<file path="src/rtl/compound_dispatch_pkg.sv">
// Shared types for the compound-type dispatcher:
// transaction struct, mode and dispatch-section enums.
package compound_dispatch_types;

  typedef enum logic {
    read  = 1'b0,
    write = 1'b1
  } mode_e;

  typedef struct packed {
    mode_e              mode;
    logic signed [31:0] x;
    logic        [31:0] y;
  } CompoundType;

  typedef enum logic [1:0] {
    SEC_IDLE,
    SEC_UNICAST,
    SEC_BROADCAST
  } Sections;

  localparam CompoundType COMPOUND_RST = '{
    mode: read,
    x:    '0,
    y:    '0
  };

endpackage

</file>
<file path="src/rtl/compound_dispatch_if.sv">
// Producer/consumer bundle for compound_dispatch:
// one blocking input port, NUM_CH blocking output ports.
interface compound_dispatch_if #(
  parameter int NUM_CH = 4
);
  import compound_dispatch_types::*;

  CompoundType               b_in;
  logic                      b_in_sync;
  logic                      b_in_notify;
  CompoundType [NUM_CH-1:0]  b_out;
  logic        [NUM_CH-1:0]  b_out_sync;
  logic        [NUM_CH-1:0]  b_out_notify;

  modport master (
    output b_in, b_in_sync, b_out_sync,
    input  b_in_notify, b_out, b_out_notify
  );

  modport slave (
    input  b_in, b_in_sync, b_out_sync,
    output b_in_notify, b_out, b_out_notify
  );

endinterface

</file>
<file path="src/rtl/compound_fifo.sv">
// DEPTH-entry FIFO of CompoundType; pointers wrap
// modulo DEPTH so DEPTH need not be a power of two.
module compound_fifo
  import compound_dispatch_types::*;
#(
  parameter int DEPTH = 4
) (
  input  logic                         clk,
  input  logic                         rst,
  input  logic                         push,
  input  logic                         pop,
  input  CompoundType                  wdata,
  output CompoundType                  rdata,
  output logic [$clog2(DEPTH+1)-1:0]   count,
  output logic                         full,
  output logic                         empty
);
  localparam int PW = $clog2(DEPTH);
  localparam int CW = $clog2(DEPTH+1);

  CompoundType mem [DEPTH];
  logic [PW-1:0] wr_q;
  logic [PW-1:0] rd_q;
  logic [CW-1:0] cnt_q;

  always_ff @(posedge clk) begin
    if (rst) begin
      wr_q  <= '0;
      rd_q  <= '0;
      cnt_q <= '0;
    end else begin
      if (push)
        wr_q <= (wr_q == PW'(DEPTH-1)) ? '0 : wr_q + 1'b1;
      if (pop)
        rd_q <= (rd_q == PW'(DEPTH-1)) ? '0 : rd_q + 1'b1;
      cnt_q <= cnt_q + CW'(push) - CW'(pop);
    end
  end

  always_ff @(posedge clk) begin
    if (push)
      mem[wr_q] <= wdata;
  end

  assign rdata = mem[rd_q];
  assign count = cnt_q;
  assign full  = (cnt_q == CW'(DEPTH));
  assign empty = (cnt_q == '0);

endmodule

</file>
<file path="src/rtl/compound_dispatch.sv">
// Buffers compound transactions and dispatches each one
// to a single channel (write) or all channels (read).
module compound_dispatch
  import compound_dispatch_types::*;
#(
  parameter int NUM_CH = 4,
  parameter int DEPTH  = 4
) (
  input logic               clk,
  input logic               rst,
  compound_dispatch_if.slave bus
);
  localparam int CHW = $clog2(NUM_CH);
  localparam int CW  = $clog2(DEPTH+1);

  Sections                  sec;
  CompoundType [NUM_CH-1:0] out_q;
  logic        [NUM_CH-1:0] notify_q;
  logic        [NUM_CH-1:0] pend_q;
  logic        [CHW-1:0]    ch_q;
  logic                     in_rdy_q;

  CompoundType              head;
  logic        [CW-1:0]     count;
  logic                     full;
  logic                     empty;
  logic                     push;
  logic                     pop;
  logic        [CHW-1:0]    head_ch;
  logic        [CW:0]       nxt_cnt;
  logic        [NUM_CH-1:0] pend_left;

  assign push      = in_rdy_q & bus.b_in_sync & ~full;
  assign pop       = (sec == SEC_IDLE) & ~empty;
  assign head_ch   = head.x[CHW-1:0];
  assign nxt_cnt   = {1'b0, count} + (CW+1)'(push)
                   - (CW+1)'(pop);
  assign pend_left = pend_q & ~bus.b_out_sync;

  compound_fifo #(
    .DEPTH (DEPTH)
  ) u_fifo (
    .clk   (clk),
    .rst   (rst),
    .push  (push),
    .pop   (pop),
    .wdata (bus.b_in),
    .rdata (head),
    .count (count),
    .full  (full),
    .empty (empty)
  );

  always_ff @(posedge clk) begin
    if (rst) begin
      sec      <= SEC_IDLE;
      out_q    <= {NUM_CH{COMPOUND_RST}};
      notify_q <= '0;
      pend_q   <= '0;
      ch_q     <= '0;
      in_rdy_q <= 1'b1;
    end else begin
      in_rdy_q <= (nxt_cnt < (CW+1)'(DEPTH));
      unique case (sec)
        SEC_IDLE: begin
          if (pop) begin
            if (head.mode == write) begin
              out_q[head_ch]    <= head;
              notify_q[head_ch] <= 1'b1;
              ch_q              <= head_ch;
              sec               <= SEC_UNICAST;
            end else begin
              out_q    <= {NUM_CH{head}};
              notify_q <= '1;
              pend_q   <= '1;
              sec      <= SEC_BROADCAST;
            end
          end
        end
        SEC_UNICAST: begin
          if (bus.b_out_sync[ch_q]) begin
            notify_q[ch_q] <= 1'b0;
            sec            <= SEC_IDLE;
          end
        end
        SEC_BROADCAST: begin
          // each consumer retires independently
          notify_q <= notify_q & ~bus.b_out_sync;
          pend_q   <= pend_left;
          if (pend_left == '0)
            sec <= SEC_IDLE;
        end
        default: sec <= SEC_IDLE;
      endcase
    end
  end

  assign bus.b_out        = out_q;
  assign bus.b_out_notify = notify_q;
  assign bus.b_in_notify  = in_rdy_q;

endmodule

</file>
<file path="src/flat_wrapper.sv">
// flat-port wrapper written by rule: the top's interface ports become plain ports
module compound_dispatch_flat import compound_dispatch_types::*;
#(
  parameter int NUM_CH = 4,
  parameter int DEPTH  = 4
)
  (clk, rst, bus_b_in, bus_b_in_sync, bus_b_out_sync, bus_b_in_notify, bus_b_out, bus_b_out_notify);
  compound_dispatch_if #(.NUM_CH(NUM_CH)) bus_i ();
  input logic clk;
  input logic rst;
  input wire logic [$bits(bus_i.b_in)-1:0] bus_b_in;
  input wire logic [$bits(bus_i.b_in_sync)-1:0] bus_b_in_sync;
  input wire logic [$bits(bus_i.b_out_sync)-1:0] bus_b_out_sync;
  output wire logic [$bits(bus_i.b_in_notify)-1:0] bus_b_in_notify;
  output wire logic [$bits(bus_i.b_out)-1:0] bus_b_out;
  output wire logic [$bits(bus_i.b_out_notify)-1:0] bus_b_out_notify;
  assign bus_i.b_in = bus_b_in;
  assign bus_i.b_in_sync = bus_b_in_sync;
  assign bus_i.b_out_sync = bus_b_out_sync;
  assign bus_b_in_notify = bus_i.b_in_notify;
  assign bus_b_out = bus_i.b_out;
  assign bus_b_out_notify = bus_i.b_out_notify;
  compound_dispatch #(.NUM_CH(NUM_CH), .DEPTH(DEPTH)) u_core (.clk(clk), .rst(rst), .bus(bus_i));
endmodule
</file>
<file path="config.mk">
export PLATFORM = ihp-sg13g2
export DESIGN_NAME = compound_dispatch_flat
export DESIGN_NICKNAME = d
export VERILOG_FILES = /design/src/rtl/compound_dispatch_pkg.sv /design/src/rtl/compound_dispatch_if.sv /design/src/rtl/compound_fifo.sv /design/src/rtl/compound_dispatch.sv /design/src/flat_wrapper.sv
export SDC_FILE = /design/constraint.sdc
export NUM_CORES = 1
export LEC_CHECK = 0
export BUFFER_PORTS_ARGS = -buffer_cell sg13g2_buf_2
export CELL_PAD_IN_SITES_DETAIL_PLACEMENT = 2
export CELL_PAD_IN_SITES_GLOBAL_PLACEMENT = 2
export CORE_MARGIN = 24
export CORE_UTILIZATION = 45
export CTS_CLUSTER_DIAMETER = 40
export DETAILED_ROUTE_END_ITERATION = 6
export PLACE_DENSITY_LB_ADDON = 0.1
export SYNTH_ARGS = -nofsm -noshare
export SYNTH_HDL_FRONTEND = slang
export SYNTH_SLANG_ARGS = --single-unit
</file>
<file path="constraint.sdc">
create_clock -name clk -period 2 [get_ports clk]
set_input_delay 0.1 -clock clk [delete_from_list [all_inputs] [get_ports clk]]
set_output_delay 0.1 -clock clk [all_outputs]
set_load 0.05 [all_outputs]
</file>
## Word-level counts from Yosys, hierarchy flattened

Memory sizes are Yosys's and may differ from the RTL's. A register that Yosys moved wholly into a read port is not among the register bits.
Index checks and enable logic that the tools add are counted.

| cells by class | value |
|---|---|
| add/subtract/negate cells | 6 |
| order comparisons | 5 |
| equal/unequal tests | 9 |
| mux-type cells | 28 |
| bitwise gates (word level) | 11 |
| reduce and logical (&&, ||, !) cells | 12 |

Operators by type and width:

| kind | number |
|---|---|
| $bwmux W260 | 1 |
| $mux W260 | 1 |
| $demux W65 S2 | 1 |
| $mux W65 | 1 |
| $mux W4 | 5 |
| $mux W2 | 8 |
| $and A4 B4 Y4 | 3 |
| $pmux W4 S3 | 1 |
| $reduce_and A3 Y1 | 4 |
| $not A4 Y4 | 2 |
| $pmux W4 S2 | 1 |
| $eq A2 B2 Y1 const B | 3 |
| $lt A2 B3 Y1 const B | 2 |
| $ne A2 B1 Y1 const B | 3 |
| $pmux W2 S3 | 1 |
| $mux W1 | 5 |
| $add A2 B1 Y2 const B | 2 |
| $add A3 B1 Y4 | 1 |
| $demux W1 S2 | 2 |
| $ge A2 B1 Y1 const B | 2 |
| $logic_not A4 Y1 | 1 |
| $lt A4 B3 Y1 const B | 1 |
| $or A4 B4 Y4 | 1 |
| $sub A4 B1 Y4 | 1 |
| other kinds (14) | 18 |

| storage, ports and cells | value |
|---|---|
| register bits after elaboration | 280 |
| RAM bits | 260 |
| output and inout bits | 265 |
| logic and storage cells | 92 |
| memories | 1 |

Memories:

| name | words | bits a word | rd ports | clocked after memory_dff | write ports | line | RTL |
|---|---|---|---|---|---|---|---|
| u_core.u_fifo.mem | 4 | 65 | 1 | 1 | 1 | compound_fifo.sv:21 | `CompoundType mem [DEPTH];` |

## Depth between registers and ports, before layout

| logic depth | value |
|---|---|
| depth in word-level cells | 8 |
| gate-level depth with buffers | 10 |
| depth with buffers taken out | 5 |

## Hierarchy

A second synthesis with hierarchy kept.

| unflattened totals | value |
|---|---|
| cells, all modules | 1909 |
| area total of the unflattened synthesis | 43666.9 um^2 |

Modules (own cells, without submodules):

| module | times used | cells an instance | area an instance (um^2) | seq. area each (um^2) |
|---|---|---|---|---|
| compound_dispatch | 1 | 1231 | 22012.0 | 13373.9 |
| compound_fifo | 1 | 678 | 21654.8 | 13178.0 |

## Least setup slack after synthesis

Ideal clock, no wire load.

| path | value |
|---|---|
| kind | reg-to-reg |
| from | register u_core.in_rdy_q, in the netlist u_core.bus.b_in_notify |
| to | memory u_core.u_fifo.mem[1][55] (netlist bit) |
| setup time | 0.118 ns |
| arrival | 1.165 ns |
| path slack | 0.717 ns |
| cell stages (with the launch flop) | 10 |
| path buffers | 4 |
| period minus slack after synthesis | 1.283 ns |
| path through | dfrbpq_1 nand2_1 a21oi_1 buf_4 nand2_1 or2_1 buf_2 buf_8 buf_4 mux2_1 |

| between the ends | value |
|---|---|
| longest elaborated chain between the ends | 4 |

Ends and longest elaborated chain:

| item | line | RTL |
|---|---|---|
| start: declaration | compound_dispatch.sv:21 | `logic in_rdy_q;` |
| start signal: assignment | compound_dispatch.sv:63 | `in_rdy_q <= (nxt_cnt < (CW+1)'(DEPTH));` |
| $and A1 B1 Y1 (2 in series) | compound_dispatch.sv:33 | `assign push = in_rdy_q & bus.b_in_sync & ~full;` |
| $mux W1 | compound_fifo.sv:41 | `if (push)` |
| $mux W1 (not written as such) | compound_fifo.sv:42 | `mem[wr_q] <= wdata;` |
| end: declaration | compound_fifo.sv:21 |  |

Every way passes these cells.

==> flow_metrics.env <==
export IMPL_pwr_density_cell_nw_per_um2=862.4
export IMPL_hold_viol=0
export IMPL_peakVddDrop_mv=31.12
export IMPL_diodes=0
export IMPL_p_seq_share_pct=38.9
export IMPL_drive_gt1_share_pct=23.59
export IMPL_fin_crit_sh_pct=94.57
export IMPL_clk_pin_slew_ps=20
export IMPL_fp_dieH_um=360.6
export IMPL_slew_headroom_pct=80.01
export IMPL_swShare_pct=29.53
export IMPL_insertion_delay_ps=410
export IMPL_area_growth_pct=38.19
export IMPL_fin_skew_ps=28.44
export IMPL_clock_path_buffers=4
export IMPL_cp_max_fo=8
export IMPL_ys_seq_elements=542
export IMPL_numCtsBuffers=174
export IMPL_p_sw_mw=15.48
export IMPL_die_width_um=360.6
export IMPL_synthTopCellsByArea="dfrbpq_1 60%, mux2_1 11%, nand2_1 7.6%, mux4_1 5.8%, a21oi_1 4.3%"
export IMPL_pin_count=337
export IMPL_worstReg2RegEnd="u_core.bus.b_out[84]$_SDFFE_PP0P_"
export IMPL_ys_top_cells_by_count="542 x dfrbpq_1, 460 x nand2_1, 261 x mux2_1, 209 x a21oi_1, 67 x mux4_1"
export IMPL_leakage_nw=2751
export IMPL_synth_most_common_cell="dfrbpq_1"
export IMPL_place_area_um2=50480
export IMPL_postLayoutCellArea_um2=60770
export IMPL_cts_sinks=542
export IMPL_worstPathArrival_ps=2170
export IMPL_reg2reg_depth=6
export IMPL_cap_violations=0
export IMPL_pwr_share_clk_pct=37.0
export IMPL_finalSetupViolCount=0
export IMPL_rsz0062_at_grt="no"
export IMPL_route_detailed_drc=0
export IMPL_cts_root_buf="buf_16"
export IMPL_min_path_type="in -> reg"
export IMPL_via_per_inst=6.023
export IMPL_dp_hpwl_um=84880
export IMPL_required_ps=2270
export IMPL_synth_area_um2=43970
export IMPL_max_freq_mhz=528.7
export IMPL_r2r_slack_ps=110
export IMPL_gp_congestion=0.5676
export IMPL_detail_route_antenna_nets=0
export IMPL_path_class="reg -> reg"
export IMPL_vias=19280
export IMPL_cp_start_kind="register"
export IMPL_cts_tree="built"
export IMPL_track_usage_pct=13.77
export IMPL_hold_depth=5
export IMPL_min_from="bus_b_in_sync"
export IMPL_preCtsSetupSlack_ps=61.85
export IMPL_yosys_area_top_type="dfrbpq_1"
export IMPL_ys_types=31
export IMPL_violations="fanout limit"
export IMPL_grt_pass1_vias=21400
export IMPL_dieArea_um2=130000
export IMPL_core_area_um2=96860
export IMPL_synthesis_instances=1917
export IMPL_synth_flop_cell="dfrbpq_1"
export IMPL_internal_power_mw=36.92
export IMPL_dr_pass1_iters=5
export IMPL_nets=3191
export IMPL_comb_power_share_pct=24.2
export IMPL_grt_overflow=0
export IMPL_worstSetupEndpointType="register"
export IMPL_antenna_found_initial=1
export IMPL_hold_end="u_core.u_fifo.count[2]$_SDFF_PP0_"
export IMPL_yosysTopAreaCellShare_pct=60.38
export IMPL_start_util_pct=45.40
export IMPL_worst_pin_slew_ps=501.3
export IMPL_yosysWarningCount=1
export IMPL_drv_fanout=1
export IMPL_yosysSeqAreaShare_pct=60.38
export IMPL_num_rows=82
export IMPL_synth_avg_cell_area_um2=22.94
export IMPL_grt_pass1_wl_um=200200
export IMPL_grt_max_degree=17
export IMPL_tns_ps=0
export IMPL_status="complete, but fails checks"
export IMPL_num_tap_cells=0
export IMPL_wl_um=140500
export IMPL_ctsHtreeMaxLevel=5
export IMPL_slew_violations=0
export IMPL_numPortBuffers=336
export IMPL_fin_ws_ps=108.7
export IMPL_first_iter_violations=956
export IMPL_wire_per_inst_um=43.90
export IMPL_period_needed_ps=1891
## per-layer routing
layer	wire length, um	vias up	part of all wire (%)	GRT usage, %
Metal5	17	-	0.012	0
Metal4	3907	4	2.8	0.5610
Metal3	60220	409	43	21.12
Metal2	76400	9831	54	34.81
Metal1	-	9035	-	-
## cell families after synthesis
kind of cell / Yosys count / synth area share (%)
flops: 542 / 60.38
other cells: 1 / 0.01650
xor+xnor: 4 / 0.1320
buf+inv: 165 / 5.702
compound gates: 283 / 6.655
mux: 328 / 16.57
simple gates: 594 / 10.54
## repair_timing
| action | in CTS | in global routing |
|---|---|---|
| gates resized for setup | 1 | 7 |
| hold buffers | 71 | 0 |
| setup buffers | 0 | 3 |
| pin swaps | 0 | 0 |
| gates cloned | 0 | 0 |
| endpoints found under the setup margin | 1 | 166 |
| hold endpoints to repair | 268 | 0 |
## cell usage in the layout, fill, tap and decap left out, drive strengths merged
master,n
dlygate4sd3,71
dfrbpq,542
nand4,1
and4,1
inv,72
and2,6
nor2,25
o21ai,4
nand3,4
a22oi,6
nor3,14
nand2b,12
a221oi,4
nand3b,1
nor2b,7
xor2,1
a21oi,269
mux4,67
or2,3
mux2,261
tiehi,542
buf,765
nand2,520
xnor2,3
## state kept, by name (all words and copies together), names as in the netlist, named ones only
register                 count
u_core.bus.b_out           260
u_core.bus.b_in_notify       1
u_core.u_fifo.rd_q           2
u_core.pend_q                4
u_core.u_fifo.wr_q           2
u_core.bus.b_out_notify      4
u_core.ch_q                  2
u_core.sec                   2
u_core.u_fifo.mem          260
u_core.u_fifo.count          3
## worst max-delay path by stage
stage | start | to | depth (start not counted)
finish | register | u_core.bus.b_out[84]$_SDFFE_PP0P_ | 6
global route | register | u_core.bus.b_out[83]$_SDFFE_PP0P_ | 6
CTS | register | u_core.bus.b_out[124]$_SDFFE_PP0P_ | 8
detailed placement | register | u_core.bus.b_out[192]$_SDFFE_PP0P_ | 6
global placement | register | u_core.bus.b_out[191]$_SDFFE_PP0P_ | 6
floorplan | u_core.bus.b_in_notify$_SDFF_PP1_ | u_core.u_fifo.mem[1][55]$_DFFE_PP_ | 9
## critical path, cell delays in order, from the launching register on
cell	delay, ps
dfrbpq_1	300
buf_1	310
buf_1	340
buf_1	330
mux4_1	280
nand2_1	120
a21oi_1	80
## power by group through the flow
stage	sequential (mW)	combinational [mW]	clock, mW
after global routing	20.6	13.5	19.9
after floorplan	22.3	6.39	0
after detailed placement	20.3	11.8	0
after CTS	20.3	12.3	19.2
final	20.4	12.7	19.4
after global placement	20.1	11.5	0
## area by class of cell
cell class | instances | area [um^2]
inverter | 12 | 65.32
fill | 5059 | 36090
clock buffer | 198 | 8633
multi-input combinational | 1209 | 14930
timing repair buffer | 638 | 6209
sequential | 542 | 26550
tie | 542 | 3934
clock inverter | 60 | 442.7
## per-stage QoR
stage | hold slack (ps) | power (mW) | instances | util (%)
after floorplan | 229.1 | 28.72 | 2458 | -
after global placement | 285.3 | 31.66 | 2869 | 52.12
after detailed placement | 287.5 | 32.08 | 2869 | 52.12
after CTS | 78.80 | 51.73 | 3198 | 62.69
after global routing | 57.74 | 53.95 | 3201 | 62.74
final | 147.2 | 52.40 | 3201 | 62.74
No activity file was read; power rests on OpenSTA's default activity.
